<file path="src/rtl/ureg_pkg.sv">
// Shared definitions for the universal shift register: mode encoding and
// the supported register width range.
package ureg_pkg;

  // Operation select, decoded only while en is high.
  typedef enum logic [2:0] {
    MODE_HOLD = 3'b000,
    MODE_LOAD = 3'b001,
    MODE_SHL  = 3'b010,
    MODE_SHR  = 3'b011,
    MODE_ROL  = 3'b100,
    MODE_ROR  = 3'b101,
    MODE_UP   = 3'b110,
    MODE_DN   = 3'b111
  } mode_t;

  // Legal WIDTH bounds; below 2 the shift slices collapse.
  localparam int WIDTH_MIN = 2;
  localparam int WIDTH_MAX = 64;

endpackage

</file>
<file path="src/rtl/universal_shift_reg.sv">
// WIDTH-bit register with synchronous active-low clear and preset, enable,
// and eight operations (hold, load, shifts, rotates, up/down count).
// Serial outputs and a registered wrap flag (tc) allow chaining instances.
module universal_shift_reg
  import ureg_pkg::*;
#(
  parameter int               WIDTH      = 8,
  parameter logic [WIDTH-1:0] PRESET_VAL = '1
) (
  input  logic             clk,
  input  logic             clear,
  input  logic             preset,
  input  logic             en,
  input  logic [2:0]       mode,
  input  logic [WIDTH-1:0] d,
  input  logic             sin_r,
  input  logic             sin_l,
  output logic [WIDTH-1:0] q,
  output logic             sout_l,
  output logic             sout_r,
  output logic             tc
);

  if (WIDTH < WIDTH_MIN || WIDTH > WIDTH_MAX) begin : g_bad_width
    $error("universal_shift_reg: WIDTH out of supported range");
  end

  logic [WIDTH-1:0] q_next;
  logic             tc_next;

  // Serial outputs expose the bits that leave the register on a shift.
  assign sout_l = q[WIDTH-1];
  assign sout_r = q[0];

  // Next-state decode below clear: preset, then enable, then mode; tc only
  // flags a count that wraps on this edge.
  always_comb begin
    q_next  = q;
    tc_next = 1'b0;
    if (!preset) begin
      q_next = PRESET_VAL;
    end else if (en) begin
      case (mode_t'(mode))
        MODE_HOLD: q_next = q;
        MODE_LOAD: q_next = d;
        MODE_SHL:  q_next = {q[WIDTH-2:0], sin_r};
        MODE_SHR:  q_next = {sin_l, q[WIDTH-1:1]};
        MODE_ROL:  q_next = {q[WIDTH-2:0], q[WIDTH-1]};
        MODE_ROR:  q_next = {q[0], q[WIDTH-1:1]};
        MODE_UP: begin
          q_next  = q + 1'b1;
          tc_next = (q == '1);
        end
        MODE_DN: begin
          q_next  = q - 1'b1;
          tc_next = (q == '0);
        end
        default: q_next = q;
      endcase
    end
  end

  // Single state register; clear has top priority and discards any operation.
  always_ff @(posedge clk) begin
    if (!clear) begin
      q  <= '0;
      tc <= 1'b0;
    end else begin
      q  <= q_next;
      tc <= tc_next;
    end
  end

endmodule
</file>
<file path="config.mk">
export PLATFORM = asap7
export DESIGN_NAME = universal_shift_reg
export DESIGN_NICKNAME = d
export VERILOG_FILES = /design/src/rtl/ureg_pkg.sv /design/src/rtl/universal_shift_reg.sv
export SDC_FILE = /design/constraint.sdc
export NUM_CORES = 1
export LEC_CHECK = 0
export BUFFER_PORTS_ARGS = -buffer_cell BUFx2_ASAP7_75t_R
export CAP_MARGIN = 15
export CORE_ASPECT_RATIO = 1.75
export CORE_MARGIN = 1
export CORE_UTILIZATION = 45
export CORNER = TC
export DETAILED_ROUTE_END_ITERATION = 16
export PLACE_DENSITY = 0.66
export SYNTH_ARGS = -nofsm -noshare
export SYNTH_HDL_FRONTEND = slang
export SYNTH_SLANG_ARGS = --single-unit
</file>
<file path="constraint.sdc">
# times in ps, capacitances in fF
create_clock -name clk -period 505 [get_ports clk]
set_clock_uncertainty 20 [all_clocks]
set_input_delay 101 -clock clk [delete_from_list [all_inputs] [get_ports clk]]
set_output_delay 101 -clock clk [all_outputs]
set_load 0.5 [all_outputs]
</file>
-- Word level (Yosys, flattened, before mapping)
Index checks and enable logic that the tools add are counted.
- add/sub/neg operators: 2
- multipliers: 0
- div/mod/pow operators: 0
- magnitude comparators: 0
- equality and inequality tests: 10
- shift operators: 0
- muxes and demuxes: 4
- bitwise operators: 0
- reduce and logical (&&, ||, !) cells: 4
- operators with widths (cell ; number):
    $pmux 8 s7 ; 1
    $mux 8 ; 2
    $eq 3x3->1 const B ; 4
    $add 8x1->8 const B ; 1
    $eq 8x8->1 const B ; 1
    $logic_not 8->1 ; 1
    $sub 8x1->8 const B ; 1
    $eq 3x2->1 const B ; 2
    $eq 3x1->1 const B ; 1
    $logic_not 3->1 ; 1
    $reduce_and 3->1 ; 1
    $ne 2x1->1 const B ; 1
    $ne 2x2->1 const B ; 1
    $pmux 1 s2 ; 1
    $reduce_and 2->1 ; 1
- register bits after elaboration: 9
- latch bits: 0
- RAM bits: 0
- ROM bits: 0
- output and inout bits: 11
- word-level logic and storage cells: 22
- memories kept: 0

-- Depth between registers and ports, before layout
Gate-level depths: netlist of run 1.
- word-level depth: 4
- mapped depth: 11
- depth with buffers taken out: 10

-- Worst setup path after synthesis of run 1
Ideal clock, no wire load.
- path type: input to register
- from: input port mode[1]
- to: register q[4]
- arrival: 378.2 ps
- data required time: 478.2 ps
- setup slack: 100.1 ps
- stages: 11
- path buffers: 1
- path through: BUFx6f AND2x4 NAND2x2 INVx6 FAx1 INVx1 OR5x1 OA21x2 XNOR2x1 AO221x1 OA211x2
- longest elaborated chain between the ends: 4
- elaborated cells on any way between the ends: 13
- classes of those cells: eq/ne (8); mux (3); reduce/logical (2)
- ends and longest elaborated chain (what ; RTL line ; RTL):
    start, declared ; universal_shift_reg.sv:14 ; input logic [2:0] mode,
    $eq 3x1->1, or another cell as far along ; universal_shift_reg.sv:43 ; case (mode_t'(mode))
    $pmux 8 s7 ; universal_shift_reg.sv:43 ;
    $mux 8 ; universal_shift_reg.sv:42 ; end else if (en) begin
    $mux 8 ; universal_shift_reg.sv:40 ; if (!preset) begin
    end signal, assigned ; universal_shift_reg.sv:69 ; q <= q_next;
    end, declared ; universal_shift_reg.sv:18 ; output logic [WIDTH-1:0] q,
Several ways; a longest one is shown, not always the timed one. The select of a mux whose other input is x is not followed.
A chain may end at the register's enable or synchronous reset.

-- Worst setup path in the final report of run 1
- from: input port mode[2]
- to: register q[4]
Same word-level chain as after synthesis.

==> impl_metrics.csv, run 1 <==
group,metric,value,unit
outcome,status,"complete, no violations",
clocking,clk_pin_slew_worst_paths,17,ps
synth,synth_top_cell_by_area,"DFFHQNx1",
critical_path,r2r_cells,7,
sta,hold_viol,0,
place,port_buffers,27,
power,cellLeakagePower,0.0134,uW
detailed_routing,drt-initial-drc-count,48,
clocking,root_buffer,"BUFx2",
critical_path,worstReg2RegStart,"q[1]",
finish,fin_util,0.552,
worst_hold_path,hp-class,"in -> reg",
detailed_routing,wl_m2,107,um
critical_path,crit_path_end_kind,"flop",
synth,synth_compound_area_frac,0.329,
critical_path,critical_path_class,"in -> reg",
synth,netlist_area,15.8,um^2
synth,synthSimpleGateAreaFrac,0.253,
clocking,clk_latency,38,ps
sta,setup-violations-final,0,
clocking,cts_resized,0,
finish,fin_nets,168,
clocking,cts.sinks,9,
worst_hold_path,hp-start,"preset",
detailed_routing,antenna_left,0,
synth,synthTopCellsByArea,"DFFHQNx1 (17%), AO221x1 (12%), XNOR2x1 (7.7%)",
grt,track_usage,0.0717,
grt,grt_util_m3,0.171,
clocking,cts_hold_buf,0,
sta,maxSlewViolCount,0,
synth,synthCells,127,
floorplanning,dieWidth,6.48,um
sta,maxSlewHeadroom,0.745,
sta,timing.fmax,2.46,GHz
synth,ys.flop_type,"DFFHQNx1",
floorplanning,die_h,9.85,um
power,report.power.total,79.0,uW
grt,grt_pass1_wl,592,um
detailed_routing,remaining_drc_errors,0,
critical_path,start_kind,"input pin",
critical_path,required,518,ps
sta,tightest_slew,81.7,ps
run,drv_cap,0,
power,p_per_area,4280,nW/um^2
detailed_routing,drt_first_pass_iters,4,
clocking,cts_setup_buffers,0,
critical_path,worstPathArrival,420,ps
detailed_routing,wl_per_cell,1.81,um
finish,stdcell_count,205,
sta,fin_tns_setup,0,ps
detailed_routing,wl_m3,214,um
grt,grt_overflow_total,0,
grt,m4_usage,0.0205,
clocking,clk_path_buf_depth,2,
grt,grt_busiest_layer,"M3",
floorplanning,pin_count,28,
place,place_inst,201,
power,peakVddDrop,1440,uV
floorplanning,coreArea,33.5,um^2
clocking,cts_tree,"done",
synth,syn_nets,145,
synth,async_flop_share,0,
critical_path,worstPathMaxFanout,11,
synth,synth-xor-area-share,0.109,
grt,use_m2,0.128,
synth,yosys_register_bits,9,
detailed_routing,routed_wl,372,um
critical_path,reg2reg_to,"q[4]",
synth,yosysMostFrequentCell,"AO221x1",
floorplanning,dieArea,63.8,um^2
synth,seq_area_frac_synth,0.166,
critical_path,ff2ff_setup_slack,173,ps
sta,period_needed,407,ps
synth,synth_fa_ha_area_frac,0.0129,
finish,diodes,0,
synth,synth_top_cells_by_count,"AO221x1 (13), INVx1 (12), DFFHQNx1 (9), OA21x2 (9)",
floorplanning,start_util,0.473,
place,dpl.hpwl,308,um
grt,grt_pass1_vias,1257,
synth,yosysTopAreaCellShare,0.166,
worst_hold_path,worst_hold_path.num_cells,2,
clocking,numCtsBuffers,3,
detailed_routing,vias,1366,
synth,ys.warnings.count,1,
place,gp_congestion,0.523,
synth,synth_comb_area_leader,"compound AO/OA/AOI/OAI gates",
floorplanning,rows,28,
finish,synthToLayoutAreaGrowth,16.7,%
grt,grt_start_max_net_pins,13,
clocking,cts.htree.levels,1,
detailed_routing,viasPerCell,6.66,
synth,netlist-cell-type-count,35,
sta,rsz0062_at_grt,"false",
critical_path,crit_start,"mode[2]",
worst_hold_path,hold_path_end,"tc",
detailed_routing,wl_m4,33,um
synth,syn_area_per_cell,0.125,um^2
sta,post-route-period-util,0.806,
finish,drive_gt1_frac,0.436,
-- where the power goes --
group | total [uW] | internal [uW] | switching, uW
Sequential | 27.1 | 23.2 | 3.95
Combinational | 36.8 | 19.1 | 17.7
Clock | 15.1 | 8.00 | 7.10
-- cells in the final DEF, fill, tap and decap left out, types with 4 or more instances in the layout --
cell,n
OR4x1,4
DFFHQNx1,9
OR3x1,4
AND3x1,4
XNOR2x1,7
NAND2x1,5
BUFx2,31
AO21x1,7
OA211x2,7
INVx1,12
OA21x2,9
AO221x1,13
-- layout make-up --
| class | count | area, um^2 |
|---|---|---|
| Clock buffer | 4 | 0.292 |
| Inverter | 15 | 0.816 |
| Multi-Input combinational cell | 94 | 11.1 |
| Fill cell | 203 | 15.0 |
| Tap cell | 56 | 1.63 |
| Timing Repair Buffer | 27 | 1.97 |
| Sequential cell | 9 | 2.62 |
-- sequential cells by signal, summed over array words and instances (netlist names) --
name / flops
q: 8
tc: 1
-- how the worst max path moves through the flow --
stage	depth (start not counted)	endpoint	slack, ps
global route	11	q[4]	90
finish	11	q[4]	98
CTS	11	q[4]	103
floorplan	11	q[4]	100
detailed placement	11	q[4]	63
global placement	11	q[4]	67
-- kinds of logic (layout without fill, tap and decap cells) --
group / after synthesis / after routing
simple gates: 39 / 39
xor+xnor: 10 / 10
flops: 9 / 9
compound gates: 44 / 44
fa+ha+maj: 1 / 1
buf+inv: 24 / 46
-- routing by layer --
layer / share of wire / up-vias
M1: - / 511
M2: 0.29 / 737
M3: 0.58 / 97
M4: 0.089 / 21
M5: 0.043 / 0
M6: 0 / 0
M7: 0 / -
-- per-stage QoR --
stage	setup slack (ps)	area, um^2	hold WS [ps]
after floorplan	100	15.8	73.1
final	97.9	18.5	71.3
after global placement	67.1	18.2	84.3
after detailed placement	62.6	18.2	85.1
after CTS	103	18.5	69.4
after global routing	90.0	18.5	68.2
-- worst max-delay path, stage by stage --
cell     delay [ps]
BUFx2            33
AND2x4           32
NAND2x2          18
INVx6            17
FAx1             38
INVx1            24
OR5x1            49
OA21x2           21
XNOR2x1          20
AO221x1          28
OA211x2          35
(Power assumes the default switching activity.)
==> run 2, diff against run 1 <==
- clock period: 505 -> 400 ps (I/O delays scaled with it)
==> impl_metrics.csv, run 2 (synthesized netlist as in run 1, its figures left out) <==
group,metric,value,unit
finish,final_area,18.8,um^2
detailed_routing,vias,1360,
sta,timing.fmax,2.88,GHz
finish,fin_nets,172,
clocking,cts.sinks,9,
finish,largest_reg_flops,8,
grt,grt_pass1_vias,1287,
floorplanning,rows,28,
grt,grt_overflow_total,0,
sta,maxSlewHeadroom,0.731,
finish,seq_area,2.62,um^2
outcome,status,"complete, no violations",
clocking,cts_resized,0,
clocking,root_buffer,"BUFx2",
clocking,clk_path_buf_depth,2,
sta,maxSlewViolCount,0,
sta,hold_viol,0,
worst_hold_path,hp-class,"in -> reg",
clocking,cts_setup_buffers,0,
power,p_per_area,5360,nW/um^2
place,dpl.hpwl,318,um
floorplanning,dieArea,63.8,um^2
critical_path,worstPathArrival,360,ps
power,cellLeakagePower,0.0138,uW
power,peakVddDrop,2040,uV
clocking,cts.htree.levels,1,
clocking,clk_latency,38,ps
detailed_routing,routed_wl,386,um
place,port_buffers,27,
detailed_routing,wl_per_cell,1.85,um
finish,layout_commonest_cell,"BUFx2",
floorplanning,start_util,0.473,
critical_path,required,412,ps
detailed_routing,remaining_drc_errors,0,
finish,diodes,0,
place,gp_congestion,0.522,
critical_path,crit_path_end_kind,"flop",
sta,tightest_slew,85.9,ps
finish,final_cell_mix,"BUFx2 (31), AO221x1 (13), INVx1 (12)",
sta,post-route-period-util,0.869,
sta,fin_tns_setup,0,ps
detailed_routing,viasPerCell,6.51,
finish,drive_gt1_frac,0.451,
run,drv_cap,0,
clocking,numCtsBuffers,3,
detailed_routing,drt-initial-drc-count,46,
sta,period_needed,347,ps
critical_path,worstPathMaxFanout,10,
critical_path,ff2ff_setup_slack,80,ps
floorplanning,die_h,9.85,um
floorplanning,dieWidth,6.48,um
clocking,cts_tree,"done",
clocking,clk_pin_slew_worst_paths,17,ps
grt,grt_start_max_net_pins,13,
finish,multi_input_area,11.1,um^2
power,report.power.total,101,uW
floorplanning,coreArea,33.5,um^2
finish,largest_register,"q",
critical_path,start_kind,"input pin",
finish,synthToLayoutAreaGrowth,18.9,%
critical_path,critical_path_class,"in -> reg",
finish,fillers,215,
sta,setup-violations-final,0,
finish,top_regs,"q (8), tc (1)",
detailed_routing,drt_first_pass_iters,4,
detailed_routing,antenna_left,0,
clocking,cts_hold_buf,0,
grt,track_usage,0.0730,
floorplanning,pin_count,28,
place,place_area,18.5,um^2
sta,rsz0062_at_grt,"false",
grt,grt_pass1_wl,606,um
-- run 2: changes by cell type in the layout (fill, tap and decap cells not counted), sizes merged --
cell	delta
BUF	+4
-- run 2: layer usage --
| metal | routed length, um | global-route usage | share of wire | up-vias |
|---|---|---|---|---|
| M1 | - | - | - | 518 |
| M6 | 0 | 0 | 0 | 0 |
| M5 | 16 | 0.0231 | 0.041 | 0 |
| M3 | 216 | 0.173 | 0.56 | 112 |
| M4 | 39 | 0.0172 | 0.10 | 18 |
| M2 | 113 | 0.135 | 0.29 | 712 |
| M7 | 0 | 0 | 0 | - |
-- run 2: path summary, 6_finish.rpt --
check / cells after the start / to / startpoint
worst max-delay path: 11 / q[4] / mode[1]
worst min-delay path: 2 / tc / preset
worst max register to register: 7 / q[4] / q[1]
worst min register to register: 2 / q[5] / q[5]
-- run 2: cell type report --
type                            instances  share of cell area
Inverter                               15              0.0434
Tap cell                               56              0.0868
Multi-Input combinational cell         94               0.592
Sequential cell                         9               0.139
Timing Repair Buffer                   31               0.123
Clock buffer                            4              0.0155
-- run 2: worst max-delay path: stages --
cell and delay [ps]:
BUFx2 17, AND2x4 23, NAND2x2 18, INVx6 16, FAx1 29, INVx1 21, OR5x1 48, OA21x2 21
XNOR2x1 20, AO221x1 28, OA211x2 35
-- run 2: through the flow --
step | worst slack [ps] | std cells | hold WS, ps | utilization
2_1_floorplan | 16.1 | 127 | 63.1 | -
3_3_place_gp | 18.9 | 205 | 83.3 | 0.554
3_5_place_dp | 14.8 | 205 | 82.2 | 0.554
4_1_cts | 54.9 | 209 | 48.0 | 0.562
5_1_grt | 46.1 | 209 | 48.2 | 0.562
6_report | 52.6 | 209 | 49.3 | 0.562
-- run 2: report_power, final --
group          switching [uW]  total [uW]  internal, uW
Clock                    8.66        18.8          10.1
Combinational            22.7        47.9          25.2
Sequential               4.98        34.2          29.2
==> run 3, diff against run 2 <==
- PLACE_DENSITY: 0.66 -> 0.69
- REMOVE_ABC_BUFFERS: default -> 1
- clock period: 400 -> 300 ps (I/O delays scaled with it)
==> impl_metrics.csv, run 3 (synthesized netlist as in run 1, its figures left out) <==
group,metric,value,unit
outcome,status,"complete, but fails checks",
detailed_routing,viasPerCell,6.30,
critical_path,worstPathMaxFanout,3,
place,port_buffers,27,
sta,rsz0062_at_grt,"true",
critical_path,cp_slowest_cell,"OR5x1",
clocking,cts.sinks,9,
finish,top_regs,"q (8), tc (1)",
place,dpl.hpwl,342,um
critical_path,required,313,ps
grt,grt_pass1_vias,1361,
sta,maxSlewViolCount,0,
critical_path,worstPathArrival,315,ps
power,netSwitchingFraction,0.358,
critical_path,start_kind,"input pin",
finish,diodes,0,
sta,tightest_slew,82.4,ps
sta,post-route-period-util,1.01,
clocking,cts_setup_buffers,0,
detailed_routing,drt-initial-drc-count,54,
clocking,clk_pin_slew_worst_paths,18,ps
finish,fin_nets,183,
power,p_per_area,7030,nW/um^2
critical_path,slowest_delay,44,ps
detailed_routing,drt_first_pass_iters,4,
detailed_routing,routed_wl,406,um
critical_path,critical_path_class,"in -> reg",
clocking,cts_tree,"done",
critical_path,crit_path_end_kind,"flop",
power,report.power.total,142,uW
critical_path,path_delay_family,"compound AO/OA/AOI/OAI gates",
finish,drive_gt1_frac,0.488,
worst_hold_path,hp-class,"in -> reg",
clocking,numCtsBuffers,3,
sta,hold_viol,0,
finish,largest_register,"q",
power,switchingPower,50.7,uW
finish,final_cell_mix,"BUFx2 (29), AO221x1 (13), BUFx3 (13)",
sta,setup-violations-final,1,
sta,setup_slack,-2.26,ps
floorplanning,dieArea,63.8,um^2
grt,track_usage,0.0773,
grt,grt_overflow_total,0,
detailed_routing,vias,1387,
finish,synthToLayoutAreaGrowth,27.3,%
detailed_routing,antenna_left,0,
clocking,clk_path_buf_depth,2,
sta,maxSlewHeadroom,0.743,
power,p_comb_frac,0.503,
run,drv_cap,0,
floorplanning,start_util,0.473,
finish,fin_util,0.602,
grt,grt_pass1_wl,632,um
sta,period_needed,302,ps
detailed_routing,remaining_drc_errors,0,
clocking,cts.htree.levels,1,
floorplanning,dieWidth,6.48,um
clocking,root_buffer,"BUFx2",
sta,timing.fmax,3.31,GHz
floorplanning,rows,28,
finish,largest_reg_flops,8,
place,gp_congestion,0.516,
critical_path,crit_chain,"BUFx12f > AND2x4 > NAND2x2 > INVx6 > FAx1 > INVx1 > OR5x1 > OA21x2 > XNOR2x1 > AO221x1 > OA211x2",
critical_path,path_buf_inv,3,
power,cellLeakagePower,0.0160,uW
power,p_int,91.0,uW
floorplanning,coreArea,33.5,um^2
clocking,clk_latency,39,ps
power,seqPwrFrac,0.311,
grt,grt_start_max_net_pins,12,
detailed_routing,wl_per_cell,1.85,um
finish,layout_commonest_cell,"BUFx2",
outcome,violations,"setup timing",
floorplanning,die_h,9.85,um
floorplanning,pin_count,28,
power,p_clk_frac,0.186,
power,peakVddDrop,4110,uV
run 3: through the flow:
stage	instance area (um^2)	std cells	TNS [ps]	setup slack [ps]	hold slack, ps
final	20.2	220	-2.26	-2.26	29.2
after global placement	19.6	216	-114	-42.6	71.0
after detailed placement	19.6	216	-132	-47.9	71.2
after CTS	20.2	220	-2.02	-2.02	28.6
after floorplan	14.6	118	-80.3	-41.3	43.1
after global routing	20.2	220	-11.8	-8.74	28.3
run 3: power by group through the flow:
stage	combinational, uW	sequential (uW)	clock, uW
floorplan	45.8	45.4	0
global placement	68.7	45.1	0
detailed placement	69.6	45.1	0
CTS	70.9	44.0	26.0
global route	73.7	44.3	27.3
finish	71.3	44.0	26.4
run 3: cell type report:
class                   count  area, um^2
flip-flops and latches      9        2.62
multi-input cells          94        11.1
well taps                  56        1.63
inverters                  15       0.816
repair buffers             42        3.66
clock buffers               4       0.292
fillers                   206        13.3
run 3: routing by layer:
metal / up-vias / routed length (um) / track usage
M7: - / 0 / 0
M6: 0 / 0 / 0
M5: 0 / 11 / 0.0122
M4: 16 / 30 / 0.0225
M3: 97 / 245 / 0.201
M2: 736 / 117 / 0.127
M1: 538 / - / -
run 3: final timing paths:
kind / from / end / slack [ps] / cells past startpoint
setup / recovery: mode[2] / q[4] / -2 / 11
hold / removal: preset / tc / 29 / 2
setup reg to reg: q[0] / q[4] / 3 / 7
hold reg to reg: q[5] / q[5] / 81 / 2
run 3: timing repair:
item	in CTS	in global routing
pin swaps	5	1
resized for setup	7	0
hold buffers	0	0
setup endpoints to repair	2	2
